`config.mk`:
```
export PLATFORM = asap7
export DESIGN_NAME = pipe_barrel_shifter
export DESIGN_NICKNAME = d
export VERILOG_FILES = /design/src/rtl/shifter_pkg.sv /design/src/rtl/shift_level.sv /design/src/rtl/pipe_barrel_shifter.sv
export SDC_FILE = /design/constraint.sdc
export NUM_CORES = 1
export LEC_CHECK = 0
export ABC_AREA = 1
export BUFFER_PORTS_ARGS = -buffer_cell BUFx2_ASAP7_75t_R
export CAP_MARGIN = 5
export CORE_MARGIN = 1.2
export CORE_UTILIZATION = 66
export CORNER = WC
export DETAILED_ROUTE_END_ITERATION = 10
export MAX_ROUTING_LAYER = M5
export PLACE_DENSITY = 0.93
export REMOVE_ABC_BUFFERS = 1
export SYNTH_ARGS = -nofsm -noshare
export SYNTH_HDL_FRONTEND = slang
export SYNTH_HIERARCHICAL = 1
export SYNTH_MINIMUM_KEEP_SIZE = 0
export SYNTH_SLANG_ARGS = --single-unit
```
`constraint.sdc`:
```
# times in ps, capacitances in fF
create_clock -name clk -period 1168 [get_ports clk]
set_input_delay 58.4 -clock clk [delete_from_list [all_inputs] [get_ports clk]]
set_output_delay 58.4 -clock clk [all_outputs]
set_load 3 [all_outputs]
```
`src/rtl/shifter_pkg.sv`:
```
// Shared types for the pipelined barrel shifter: operation encoding and a
// reference stage payload layout at the default operand/tag widths.
package shifter_pkg;

    typedef enum logic [1:0] {
        SH_SLL = 2'b00,
        SH_SRL = 2'b01,
        SH_SRA = 2'b10,
        SH_ROR = 2'b11
    } sh_op_e;

    localparam int DATA_W    = 32;
    localparam int SA_W      = $clog2(DATA_W);
    localparam int TAG_W_DEF = 4;

    // Everything that travels with an operation between pipeline registers.
    typedef struct packed {
        logic [DATA_W-1:0]    data;
        logic [SA_W-1:0]      sa;
        sh_op_e               op;
        logic [TAG_W_DEF-1:0] tag;
    } sh_stage_t;

endpackage

```
`src/rtl/shift_level.sv`:
```
// One logarithmic shift level with an optional valid/ready output register.
// Defining SHIFTER_ROTATE_EN adds the rotate-right datapath for op 2'b11.
module shift_level
    import shifter_pkg::*;
#(
    parameter int WIDTH  = 32,
    parameter int SAW    = 5,
    parameter int AMT    = 16,
    parameter int SA_BIT = 4,
    parameter int TAG_W  = 4,
    parameter bit REG    = 1'b0
) (
    input  logic             clk,
    input  logic             clrn,
    input  logic             flush,
    input  logic             in_valid,
    output logic             in_ready,
    input  logic [WIDTH-1:0] in_data,
    input  logic [SAW-1:0]   in_sa,
    input  logic [1:0]       in_op,
    input  logic [TAG_W-1:0] in_tag,
    output logic             out_valid,
    input  logic             out_ready,
    output logic [WIDTH-1:0] out_data,
    output logic [SAW-1:0]   out_sa,
    output logic [1:0]       out_op,
    output logic [TAG_W-1:0] out_tag,
    output logic             busy
);

    logic [WIDTH-1:0] shifted;

    always_comb begin
        shifted = in_data;
        if (in_sa[SA_BIT]) begin
            case (sh_op_e'(in_op))
                SH_SLL:  shifted = in_data << AMT;
                SH_SRA:  shifted = $signed(in_data) >>> AMT;
`ifdef SHIFTER_ROTATE_EN
                SH_ROR:  shifted = (in_data >> AMT) | (in_data << (WIDTH - AMT));
`endif
                default: shifted = in_data >> AMT;
            endcase
        end
    end

    if (REG) begin : g_reg
        logic             valid_q;
        logic [WIDTH-1:0] data_q;
        logic [SAW-1:0]   sa_q;
        logic [1:0]       op_q;
        logic [TAG_W-1:0] tag_q;

        assign in_ready = !valid_q || out_ready;

        // Flush wins over a simultaneous load; payload only moves on a real transfer.
        always_ff @(posedge clk or negedge clrn) begin
            if (!clrn) begin
                valid_q <= 1'b0;
                data_q  <= '0;
                sa_q    <= '0;
                op_q    <= '0;
                tag_q   <= '0;
            end else begin
                if (flush) begin
                    valid_q <= 1'b0;
                end else if (in_ready) begin
                    valid_q <= in_valid;
                end
                if (in_ready && in_valid) begin
                    data_q <= shifted;
                    sa_q   <= in_sa;
                    op_q   <= in_op;
                    tag_q  <= in_tag;
                end
            end
        end

        assign out_valid = valid_q;
        assign out_data  = data_q;
        assign out_sa    = sa_q;
        assign out_op    = op_q;
        assign out_tag   = tag_q;
        assign busy      = valid_q;
    end else begin : g_comb
        logic unused_ctl;

        assign in_ready   = out_ready;
        assign out_valid  = in_valid;
        assign out_data   = shifted;
        assign out_sa     = in_sa;
        assign out_op     = in_op;
        assign out_tag    = in_tag;
        assign busy       = 1'b0;
        assign unused_ctl = &{1'b0, clk, clrn, flush};
    end

endmodule

```
`src/rtl/pipe_barrel_shifter.sv`:
```
// Pipelined log barrel shifter (SLL/SRL/SRA, plus ROR when SHIFTER_ROTATE_EN
// is defined); REG_MASK bit k places a register after level k.
module pipe_barrel_shifter
    import shifter_pkg::*;
#(
    parameter int             WIDTH    = 32,
    parameter int             SAW      = $clog2(WIDTH),
    parameter logic [SAW-1:0] REG_MASK = SAW'(5'b00101),
    parameter int             TAG_W    = 4
) (
    input  logic             clk,
    input  logic             clrn,
    input  logic             flush,
    input  logic             in_valid,
    output logic             in_ready,
    input  logic [WIDTH-1:0] in_x,
    input  logic [SAW-1:0]   in_sa,
    input  logic [1:0]       in_op,
    input  logic [TAG_W-1:0] in_tag,
    output logic             out_valid,
    input  logic             out_ready,
    output logic [WIDTH-1:0] out_sh,
    output logic [TAG_W-1:0] out_tag,
    output logic             busy
);

    // Level 0 shifts by WIDTH/2 under the MSB of the shift amount.
    for (genvar k = 0; k < SAW; k++) begin : g_lvl
        logic             prv_vld, vld, rdy, nxt_rdy, bsy, bsy_acc;
        logic [WIDTH-1:0] prv_dat, dat;
        logic [SAW-1:0]   prv_sa, sa;
        logic [1:0]       prv_op, op;
        logic [TAG_W-1:0] prv_tag, tag;

        if (k == 0) begin : g_src
            assign prv_vld = in_valid;
            assign prv_dat = in_x;
            assign prv_sa  = in_sa;
            assign prv_op  = in_op;
            assign prv_tag = in_tag;
            assign bsy_acc = bsy;
        end else begin : g_src
            assign prv_vld = g_lvl[k-1].vld;
            assign prv_dat = g_lvl[k-1].dat;
            assign prv_sa  = g_lvl[k-1].sa;
            assign prv_op  = g_lvl[k-1].op;
            assign prv_tag = g_lvl[k-1].tag;
            assign bsy_acc = bsy | g_lvl[k-1].bsy_acc;
        end

        if (k == SAW - 1) begin : g_dst
            assign nxt_rdy = out_ready;
        end else begin : g_dst
            assign nxt_rdy = g_lvl[k+1].rdy;
        end

        shift_level #(
            .WIDTH (WIDTH),
            .SAW   (SAW),
            .AMT   (WIDTH >> (k + 1)),
            .SA_BIT(SAW - 1 - k),
            .TAG_W (TAG_W),
            .REG   (REG_MASK[k])
        ) u_level (
            .clk      (clk),
            .clrn     (clrn),
            .flush    (flush),
            .in_valid (prv_vld),
            .in_ready (rdy),
            .in_data  (prv_dat),
            .in_sa    (prv_sa),
            .in_op    (prv_op),
            .in_tag   (prv_tag),
            .out_valid(vld),
            .out_ready(nxt_rdy),
            .out_data (dat),
            .out_sa   (sa),
            .out_op   (op),
            .out_tag  (tag),
            .busy     (bsy)
        );
    end

    logic unused_tail;

    assign in_ready    = g_lvl[0].rdy;
    assign out_valid   = g_lvl[SAW-1].vld;
    assign out_sh      = g_lvl[SAW-1].dat;
    assign out_tag     = g_lvl[SAW-1].tag;
    assign busy        = g_lvl[SAW-1].bsy_acc;
    assign unused_tail = &{1'b0, g_lvl[SAW-1].sa, g_lvl[SAW-1].op};

endmodule

```
# Word level (Yosys, flattened, before mapping)

Cells that the tools add are included.

Register bits after elaboration: 84
Output and inout port bits: 39
Input port bits: 48
Word-level logic and storage cells: 39

Bitwise operators: 1
Reduce and logical (&&, ||, !) cells: 11
Multiplexer cells: 14
Equal/unequal tests: 3

Operators by type and width:

| cell                                  | number |
|---|---|
| one-hot mux 32 bit (2 select lines)   | 5 |
| two-way mux 32 bit                    | 5 |
| == test 2 bit (second input constant) | 3 |
| zero test 2 bit                       | 3 |
| two-way mux 1 bit                     | 4 |
| nonzero test 2 bit                    | 2 |
| logical AND 1 bit                     | 2 |
| zero test 1 bit                       | 2 |
| logical OR 1 bit                      | 2 |
| bitwise OR 1 bit                      | 1 |

# Depth between registers and ports, before layout

Gate-level depths: netlist of the first run.

Depth in word-level cells: 5
Depth in mapped cells: 10
Depth with buffers taken out: 8

# Cells and area by module

The synthesis of the first run kept the hierarchy.

Modules (own cells, without submodules):

| module                         | instances | seq. area each (um2) | cells each | area each (um2) |
|---|---|---|---|---|
| shift_level (g_lvl[0].u_level) | 1         | 16.680               | 335        | 43.011 |
| shift_level (g_lvl[2].u_level) | 1         | 16.680               | 335        | 41.990 |
| shift_level (g_lvl[4].u_level) | 1         | 0.000                | 188        | 17.000 |
| shift_level (g_lvl[3].u_level) | 1         | 0.000                | 183        | 16.709 |
| shift_level (g_lvl[1].u_level) | 1         | 0.000                | 151        | 14.201 |
| pipe_barrel_shifter            | 1         | 0.000                | 4          | 0.627 |

# Worst setup path before layout of the first run

No wires, ideal clock.

Path kind: flip-flop to flip-flop
Start: reg g_lvl[2].u_level.g_reg.valid_q
End: reg g_lvl[0].u_level.g_reg.data_q[12]
Data arrival time: 395.9 ps
Stages on the path, launching flop included: 9
Buffers on the path: 3
Library setup time: 38.1 ps
Period minus slack after synthesis: 434.0 ps
Slack: 734.0 ps
Path through: DFFASRHQNx1 INVx2 NAND2x1 BUFx2 OAI21x1 BUFx3 BUFx3 NAND2x1 OAI21x1

Cells in the longest elaborated chain, start to end: 4

Ends and longest elaborated chain:

| element                  | RTL line                  | RTL |
|---|---|---|
| start: declaration       | shift_level.sv:48         | `logic valid_q;` |
| start signal: assignment | shift_level.sv:68         | `valid_q <= in_valid;` |
| zero test 1 bit          | shift_level.sv:54         | `assign in_ready = !valid_q \|\| out_ready;` |
| logical OR 1 bit         | shift_level.sv:54         |  |
| net g_lvl[1].nxt_rdy     | pipe_barrel_shifter.sv:29 | `logic prv_vld, vld, rdy, nxt_rdy, bsy, bsy_acc;` |
| logical OR 1 bit         | shift_level.sv:54         |  |
| logical AND 1 bit        | shift_level.sv:70         | `if (in_ready && in_valid) begin` |
| end signal: assignment   | shift_level.sv:71         | `data_q <= shifted;` |
| end: declaration         | shift_level.sv:49         | `logic [WIDTH-1:0] data_q;` |

The timed path passes the listed nets, and every way through them passes these cells.
A chain may end at the register's enable or synchronous reset.

# Worst setup path in the final report of the first run

Start: reg g_lvl[2].u_level.g_reg.op_q[0]
End: out out_sh[4]

Cells in the longest elaborated chain, start to end: 5
Elaborated cells on any way between the ends: 6

Ends and longest elaborated chain:

| element                                                 | RTL line                  | RTL |
|---|---|---|
| start: declaration                                      | shift_level.sv:51         | `logic [1:0] op_q;` |
| start signal: assignment                                | shift_level.sv:73         | `op_q <= in_op;` |
| == test 2 bit / zero test 2 bit (equally long branches) | shift_level.sv:36         | `case (sh_op_e'(in_op))` |
| one-hot mux 32 bit (2 select lines) (*)                 | shift_level.sv:36         |  |
| two-way mux 32 bit (*)                                  | shift_level.sv:35         | `if (in_sa[SA_BIT]) begin` |
| net g_lvl[3].dat[3]                                     | pipe_barrel_shifter.sv:30 | `logic [WIDTH-1:0] prv_dat, dat;` |
| one-hot mux 32 bit (2 select lines) (*)                 | shift_level.sv:36         |  |
| two-way mux 32 bit (*)                                  | shift_level.sv:35         |  |
| end: declaration                                        | pipe_barrel_shifter.sv:22 | `output logic [WIDTH-1:0] out_sh,` |

The timed path passes the listed nets; every way through them passes the cells marked *.

==> out/results.md, run 1 <==
## Logic synthesis
• 0.112 µm² — average cell area after synthesis
• 1168 — count of mapped cells out of synthesis
• 130 µm² — area of the mapped netlist
• 37 — yosys synthesis warning count

## Clock tree
• done — TritonCTS clock tree
• 93 ps — insertion delay to the later sink of the worst-skew pair
• 37 ps — clock transition time at the flip-flop clock pins of the worst setup and hold paths
• 12 — # hold bufs at CTS
• 9 — total CTS buffers
• BUFx4 — buffer cell driving the clock tree root
• 84 — number of sinks on the clock net
• 0 — quantity of gates resized following cts
• 3 — level count of the clock H-tree
• 0 — postcts setup bufs
• 2 — Longest Clk Path Bufs

## Status
• finished, final reports clean — run status

## Power and ir drop
• 0.621 — Logic pwr share
• 0.000166 W — design internal power
• 0.000146 W — sw power
• 0.466 — proportion of total power due to net switching
• 2290 nW/µm² — power density of the placed cells
• 0.239 — part of the power in registers
• 758 µV — worst vdd rail ir drop
• 1260 nW — standby leakage power
• 0.139 — relative contribution of the clock network to total power

## STA
• 0 — count of final hold-check violations
• 730 ps — final worst path period need
• 0 — pins over their slew limit
• 263 ps — transition time of the tightest slew-check pin
• 0.625 — final period utilization
• 1370 MHz — maximum frequency from static timing analysis
• 0 ps — Post-Route Setup TNS
• 5.74 ps — Setup Skew
• no — setup repair after global routing missed its margin
• 0 — count of final setup violators
• 0.179 — worst slew margin relative to its limit

## Global route
• 8303 — via count of the first global-routing pass
• 0 — total grt overflow
• 0.129 — overall fraction of global-route tracks in use
• 72 — largest net degree at the start of global routing
• 3690 µm — wire length of the first global-routing pass

## Routing
• 1060 µm — M3 wire length
• 2100 µm — wirelength, routed
• 160 µm — M4 Wirelength
• 833 µm — WL M2
• 0 — remaining antenna violation count after routing
• 8871 — vias after detailed routing
• 326 — number of design-rule violations left by the first detailed-router iteration
• 4 — first drt pass iteration count
• 6.47 — via-per-instance ratio
• M5 — Max Used Layer
• 0 — DRC violation count after routing
• 1.53 µm — detailed-route wire length per cell

## Cells and area
• 1312 — NumNets Final
• 958 — filler cell count
• 0 — # diodes
• 5.17% — Syn-to-layout area delta
• 0.273 — share of cells above drive strength 1
• 137 µm² — post-route standard cell area excluding fillers
• 0.711 — utilization of the core after routing

## Worst setup path
• 672 ps — critical path arrival
• reg2out — category of the most critical setup path
• register — element type at the critical path start
• 8 — logic depth of the worst register-to-register path
• 557 ps — worst setup slack for register-to-register paths
• output pin — crit end category
• 35 — maximum net fanout on the critical path
• 1110 ps — CP Data Required Time

## Flow run
• 0 — count of maximum capacitance violations

## Die
• 51 — row cnt
• 16.4 µm — die span in x
• 193 µm² — core box area
• 271 µm² — die area
• 0.676 — Starting Density
• 87 — # IOs
• 16.4 µm — die boundary height

## Placement
• 0.604 — routability-driven placement congestion ratio
• 134 µm² — placed cell areas
• 1660 µm — total half-perimeter wirelength after legalization and detailed placement
• 86 — count of input and output buffers

## Hold path
• in2async — class of the most critical hold timing path

## final timing paths
| check | start | endpoint |
|---|---|---|
| setup / recovery | g_lvl[2].u_level/out_op[0]$_DFFE_PN0P_ | out_sh[4] |
| hold / removal | clrn | g_lvl[0].u_level/out_tag[2]$_DFFE_PN0P_ |
| setup reg to reg | g_lvl[0].u_level/out_sa[3]$_DFFE_PN0P_ | g_lvl[2].u_level/out_data[29]$_DFFE_PN0P_ |
| hold reg to reg | g_lvl[2].u_level/out_data[28]$_DFFE_PN0P_ | g_lvl[2].u_level/out_data[28]$_DFFE_PN0P_ |
| max in group asynchronous | clrn | g_lvl[0].u_level/out_data[8]$_DFFE_PN0P_ |
| min in group clk | in_x[24] | g_lvl[0].u_level/out_data[24]$_DFFE_PN0P_ |
## per-stage QoR
stage | instances | worst slack (ps) | hold slack, ps | power, W
after global routing | 1371 | 409 | 12.9 | 0.000327
after detailed placement | 1343 | 551 | 76.2 | 0.000271
after floorplan | 1144 | 251 | 30.2 | 0.000248
after CTS | 1371 | 443 | 11.4 | 0.000314
final | 1371 | 438 | 7.08 | 0.000313
after global placement | 1343 | 564 | 75.1 | 0.000268
## cells in the final DEF (no fill, tap or decap)
master,instances
OA21x2,28
BUFx8,3
NOR2x2,6
BUFx5,1
AOI21x1,67
INVx4,3
AND2x2,161
NAND2x2,12
BUFx3,1
BUFx2,106
AOI22x1,4
AO21x1,10
NAND2x1,150
OAI21x1,217
INVx3,2
INVx1,192
NOR3x1,16
NOR2x1,85
INVx2,10
DFFASRHQNx1,84
BUFx10,1
TIELOx1,3
OAI22x1,11
NAND3x2,1
TIEHIx1,84
BUFx4,10
BUFx6f,1
## layer usage
layer	global-route usage	up-vias
M1	-	3664
M2	0.241	4765
M3	0.203	404
M4	0.0176	38
M5	0.0201	0
M6	-	0
M7	-	-
## state kept, by name (all words and copies together) (netlist names)
register	count
g_lvl.u_level/busy	2
g_lvl.u_level/out_data	64
g_lvl.u_level/out_op	4
g_lvl.u_level/out_sa	6
g_lvl.u_level/out_tag	8
## critical path, cell delays in order (launching register included)
cell and delay (ps):
DFFASRHQNx1 91, INVx1 53, NOR2x2 102, BUFx2 114, AND2x2 59, OAI21x1 34
INVx1 19, AND2x2 34, OAI21x1 18, BUFx2 38
## area by class of cell
cell class	instances	area, µm²	share of cell area
tie cells	87	3.81	0.0278
multi-input cells	768	79.2	0.578
well taps	102	2.97	0.0217
inverters	205	9.21	0.0673
clock buffers	14	1.72	0.0126
repair buffers	109	8.11	0.0592
flip-flops and latches	84	31.8	0.232
clock inverters	2	0.175	0.00128
## power by group through the flow
stage	combinational, W	sequential (W)	clock (W)
2_1_floorplan	0.000172	0.0000754	0
3_3_place_gp	0.000192	0.0000763	0
3_5_place_dp	0.000194	0.0000766	0
4_1_cts	0.000195	0.0000750	0.0000437
5_1_grt	0.000206	0.0000756	0.0000459
6_report	0.000195	0.0000750	0.0000437
No activity file was read; power rests on OpenSTA's default activity.
==> inputs of run 2 (changes only) <==
Settings changed: CORE_UTILIZATION 66 to 62, PLACE_DENSITY 0.93 to 0.88.
Clock period 1168 ps to 690 ps, I/O delays scaled along.
==> out/results.md, run 2 (same netlist as run 1, synthesis figures left out) <==
## Global route
• 0.126 — overall fraction of global-route tracks in use
• 66 — largest net degree at the start of global routing
• 3800 µm — wire length of the first global-routing pass
• 0 — total grt overflow
• 8653 — via count of the first global-routing pass

## STA
• 4.02 ps — worst hold-check slack
• 272 ps — transition time of the tightest slew-check pin
• 0 — count of final setup violators
• no — setup repair after global routing missed its margin
• 0.942 — final period utilization
• 0.149 — worst slew margin relative to its limit
• 0 — pins over their slew limit
• 650 ps — final worst path period need
• 0 — count of final hold-check violations
• 1540 MHz — maximum frequency from static timing analysis
• 7.79 ps — Setup Skew

## Routing
• 9045 — vias after detailed routing
• 203 — number of design-rule violations left by the first detailed-router iteration
• 0 — remaining antenna violation count after routing
• 2160 µm — wirelength, routed
• 6.28 — via-per-instance ratio
• 3 — first drt pass iteration count
• 0 — DRC violation count after routing
• 1.50 µm — detailed-route wire length per cell

## Placement
• 86 — count of input and output buffers
• 1690 µm — total half-perimeter wirelength after legalization and detailed placement
• 136 µm² — placed cell areas
• 0.618 — routability-driven placement congestion ratio

## Die
• 16.9 µm — die boundary height
• 87 — # IOs
• 16.9 µm — die span in x
• 53 — row cnt
• 206 µm² — core box area
• 0.631 — Starting Density
• 285 µm² — die area

## Cells and area
• 1074 — filler cell count
• 217 x OAI21x1, 192 x INVx1, 161 x AND2x2 — most frequent cells in the layout
• 142 µm² — post-route standard cell area excluding fillers
• 0.689 — utilization of the core after routing
• 9.20% — Syn-to-layout area delta
• 0.308 — share of cells above drive strength 1
• 0 — # diodes
• 64 — max FFs per register
• 1377 — NumNets Final
• 31.8 µm² — area taken by flip-flops and latches
• OAI21x1 — leading cell type in the layout, fill and taps excluded
• 79.2 µm² — footprint of the multi-input gates

## Worst setup path
• 616 ps — critical path arrival
• 29 — maximum net fanout on the critical path
• 656 ps — CP Data Required Time
• g_lvl[0].u_level/out_data[20]$_DFFE_PN0P_ — endpoint of the worst register-to-register path
• 8 — logic depth of the worst register-to-register path
• register — element type at the critical path start
• reg2out — category of the most critical setup path
• output pin — crit end category
• 158 ps — worst setup slack for register-to-register paths
• g_lvl[2].u_level/busy$_DFFE_PN0P_ — reg-to-reg startpoint

## Clock tree
• 2 — Longest Clk Path Bufs
• 3 — level count of the clock H-tree
• 84 — number of sinks on the clock net
• 9 — total CTS buffers
• BUFx4 — buffer cell driving the clock tree root
• 40 ps — clock transition time at the flip-flop clock pins of the worst setup and hold paths
• 0 — postcts setup bufs
• 0 — quantity of gates resized following cts
• 62 — # hold bufs at CTS
• 96 ps — insertion delay to the later sink of the worst-skew pair
• done — TritonCTS clock tree

## Status
• finished, final reports clean — run status

## Power and ir drop
• 3750 nW/µm² — power density of the placed cells
• 0.624 — Logic pwr share
• 1330 nW — standby leakage power
• 0.000251 W — sw power
• 0.471 — proportion of total power due to net switching
• 2190 µV — worst vdd rail ir drop
• 0.138 — relative contribution of the clock network to total power
• 0.000281 W — design internal power
• 0.238 — part of the power in registers

## Flow run
• 0 — count of maximum capacitance violations

## Hold path
• in2async — class of the most critical hold timing path

run 2: cell count changes in the layout (fill, tap and decap cells not counted), sizes merged:
cell / before / now
INV: 207 / 209
BUF: 123 / 186
run 2: through the flow:
stage	cells	TNS (ps)	power [W]	worst slack [ps]
6_report	1440	0	0.000534	39.8
2_1_floorplan	1144	-12132	0.000419	-227
3_3_place_gp	1362	0	0.000454	159
3_5_place_dp	1362	0	0.000459	150
4_1_cts	1440	0	0.000535	39.5
5_1_grt	1440	0	0.000558	13.7
run 2: worst max-delay path, stage by stage, from the launching register on:
cell and delay [ps]:
DFFASRHQNx1 98, INVx2 90, INVx3 114, AOI21x1 54, AOI21x1 35, AND2x2 41
NAND2x1 20, OAI21x1 22, BUFx2 39
run 2: worst max path at each step:
stage / start / endpoint / slack (ps) / depth (start not counted)
2_1_floorplan: g_lvl[2].u_level/busy$_DFFE_PN0P_ / g_lvl[0].u_level/out_data[16]$_DFFE_PN0P_ / -227 / 6
3_3_place_gp: g_lvl[2].u_level/out_sa[1]$_DFFE_PN0P_ / out_sh[31] / 159 / 8
3_5_place_dp: g_lvl[2].u_level/out_sa[1]$_DFFE_PN0P_ / out_sh[31] / 150 / 8
4_1_cts: g_lvl[2].u_level/out_sa[1]$_DFFE_PN0P_ / out_sh[31] / 39 / 8
5_1_grt: g_lvl[2].u_level/out_sa[1]$_DFFE_PN0P_ / out_sh[31] / 14 / 8
6_report: g_lvl[2].u_level/out_sa[1]$_DFFE_PN0P_ / out_sh[31] / 40 / 8
run 2: layer usage:
layer	global-route usage	part of all wire	routed length, µm
M2	0.227	0.40	859
M3	0.205	0.52	1120
M4	0.0155	0.067	145
M5	0.0190	0.020	44
M6	-	0	0
M7	-	0	0
run 2: layout make-up:
type,instances,area share
Multi-Input combinational cell,768,0.557
Sequential cell,84,0.224
Clock buffer,12,0.0106
Clock inverter,4,0.00246
Tie cell,87,0.0268
Inverter,205,0.0648
Tap cell,106,0.0217
Timing Repair Buffer,174,0.0934
run 2: power by group through the flow:
| stage | clock, W | sequential, W | combinational [W] |
|---|---|---|---|
| detailed placement | 0 | 0.000130 | 0.000329 |
| CTS | 0.0000735 | 0.000127 | 0.000335 |
| global route | 0.0000769 | 0.000128 | 0.000353 |
| floorplan | 0 | 0.000128 | 0.000291 |
| global placement | 0 | 0.000129 | 0.000325 |
| finish | 0.0000739 | 0.000127 | 0.000333 |
==> inputs of run 3 (changes only) <==
Settings changed: CORE_UTILIZATION 62 to 49, PLACE_DENSITY 0.88 to 0.73.
==> out/results.md, run 3 (same netlist as run 1, synthesis figures left out) <==
## Die
• 0.503 — Starting Density
• 59 — row cnt
• 18.7 µm — die span in x
• 87 — # IOs
• 18.7 µm — die boundary height
• 259 µm² — core box area
• 350 µm² — die area

## Clock tree
• 84 — number of sinks on the clock net
• 3 — level count of the clock H-tree
• 0 — postcts setup bufs
• 69 — # hold bufs at CTS
• 2 — Longest Clk Path Bufs
• 9 — total CTS buffers
• 39 ps — clock transition time at the flip-flop clock pins of the worst setup and hold paths
• 95 ps — insertion delay to the later sink of the worst-skew pair
• BUFx4 — buffer cell driving the clock tree root
• done — TritonCTS clock tree

## Cells and area
• OAI21x1 — leading cell type in the layout, fill and taps excluded
• 1375 — NumNets Final
• 0 — # diodes
• 64 — max FFs per register
• 9.31% — Syn-to-layout area delta
• 0.307 — share of cells above drive strength 1
• 142 µm² — post-route standard cell area excluding fillers
• 1430 — filler cell count
• 217 x OAI21x1, 192 x INVx1, 161 x AND2x2 — most frequent cells in the layout
• 1450 — post-route insts no fill

## Worst setup path
• 656 ps — CP Data Required Time
• buffers and inverters — CP delay by family, top
• output pin — crit end category
• DFFASRHQNx1 — cell type of the slowest stage on the worst timing path
• 92 ps — slowest cell delay on critical path
• 4 — number of buffers and inverters on the critical path
• 575 ps — critical path arrival
• register — element type at the critical path start
• g_lvl[2].u_level/out_op[1]$_DFFE_PN0P_ — startpoint of the most critical setup path
• 60 — maximum net fanout on the critical path
• reg2out — category of the most critical setup path
• g_lvl[2].u_level/busy$_DFFE_PN0P_ — reg-to-reg startpoint
• INVx1, NOR2x2, BUFx5, AND2x2, OAI21x1, INVx1, AND2x2, OAI21x1, BUFx2 — cells along the critical path

## Routing
• 88 µm — M4 Wirelength
• 2180 µm — wirelength, routed
• 979 µm — WL M2
• 4 — first drt pass iteration count
• 8771 — vias after detailed routing
• 220 — number of design-rule violations left by the first detailed-router iteration
• 1.50 µm — detailed-route wire length per cell
• 0 — DRC violation count after routing
• 6.05 — via-per-instance ratio
• 0 — remaining antenna violation count after routing
• 1050 µm — M3 wire length

## Power and ir drop
• 0.238 — part of the power in registers
• 0.469 — proportion of total power due to net switching
• 3740 nW/µm² — power density of the placed cells
• 0.139 — relative contribution of the clock network to total power
• 2260 µV — worst vdd rail ir drop
• 0.000282 W — design internal power
• 1330 nW — standby leakage power
• 0.000250 W — sw power
• 0.623 — Logic pwr share

## STA
• 609 ps — final worst path period need
• 274 ps — transition time of the tightest slew-check pin
• no — setup repair after global routing missed its margin
• 0 — pins over their slew limit
• 0.145 — worst slew margin relative to its limit
• 0.883 — final period utilization
• 0 ps — Post-Route Setup TNS
• 0 — count of final hold-check violations
• 0 — count of final setup violators
• 6.21 ps — Setup Skew
• 1640 MHz — maximum frequency from static timing analysis
• 80.8 ps — min setup slack post-route

## Placement
• 1365 — Inst Count DP
• 135 µm² — placed cell areas
• 1670 µm — total half-perimeter wirelength after legalization and detailed placement
• 180 ps — worst slack, placed
• 0.594 — routability-driven placement congestion ratio
• 86 — count of input and output buffers

## Hold path
• in2reg — class of the most critical hold timing path
• flush — critical hold path startpoint

## Flow run
• 0 — count of maximum capacitance violations

## Global route
• 61 — largest net degree at the start of global routing
• 0 — total grt overflow
• 8396 — via count of the first global-routing pass
• 0.103 — overall fraction of global-route tracks in use
• 3780 µm — wire length of the first global-routing pass

## Status
• finished, final reports clean — run status

[run 3: changes by cell type in the layout (fill, tap and decap cells not counted)]
cell    before  now
BUFx3        7    2
BUFx5        4    6
INVx3        3    4
INVx6        0    1
BUFx2      158  160
INVx5        1    0
BUFx6f       4    3
INVx4        3    2
[run 3: stage by stage]
| stage | hold slack (ps) | total power, W | utilization |
|---|---|---|---|
| after floorplan | 6.25 | 0.000419 | - |
| after global placement | 51.3 | 0.000456 | 0.523 |
| after detailed placement | 51.3 | 0.000459 | 0.523 |
| after CTS | 7.07 | 0.000537 | 0.550 |
| after global routing | 7.55 | 0.000559 | 0.550 |
| final | 11.6 | 0.000533 | 0.550 |
[run 3: path summary, 6_finish.rpt]
kind                                                        endpoint  slack (ps)  depth (start not counted)
max                                                        out_sh[9]          81                          9
min                                g_lvl[0].u_level/busy$_DFFE_PN0P_          12                          5
max reg2reg                g_lvl[0].u_level/out_data[20]$_DFFE_PN0P_         165                          8
min reg2reg                g_lvl[2].u_level/out_data[29]$_DFFE_PN0P_          82                          1
max in group asynchronous  g_lvl[2].u_level/out_data[19]$_DFFE_PN0P_         601                          4
min in group asynchronous    g_lvl[0].u_level/out_tag[3]$_DFFE_PN0P_          14                          4
[run 3: final cells by class]
cell class | count | area (µm²) | area share
Multi-Input combinational cell | 768 | 79.2 | 0.556
Sequential cell | 84 | 31.8 | 0.224
Tap cell | 118 | 3.44 | 0.0242
Timing Repair Buffer | 172 | 13.1 | 0.0918
Clock buffer | 12 | 1.50 | 0.0105
Tie cell | 87 | 3.81 | 0.0267
Inverter | 205 | 9.21 | 0.0647
Clock inverter | 4 | 0.350 | 0.00246
[run 3: per-layer routing]
| layer | track usage | vias to the layer above | part of all wire |
|---|---|---|---|
| M3 | 0.156 | 222 | 0.48 |
| M4 | 0.0114 | 42 | 0.040 |
| M2 | 0.198 | 4717 | 0.45 |
| M5 | 0.0220 | 0 | 0.027 |
| M1 | - | 3790 | - |
| M6 | - | 0 | 0 |
| M7 | - | - | 0 |
[run 3: power groups by stage]
stage	registers (W)	clock network (W)	logic (W)
floorplan	0.000128	0	0.000291
global placement	0.000130	0	0.000326
detailed placement	0.000130	0	0.000329
CTS	0.000127	0.0000752	0.000335
global route	0.000128	0.0000783	0.000353
finish	0.000127	0.0000739	0.000332
[run 3: worst register-to-register path, delay by kind of cell (launching register included)]
| family | cells | stage delay [ps] |
|---|---|---|
| AND/OR/NAND/NOR | 3 | 141 |
| buffers and inverters | 3 | 176 |
| AO/OA/AOI/OAI | 2 | 72 |
| flip-flops | 1 | 106 |
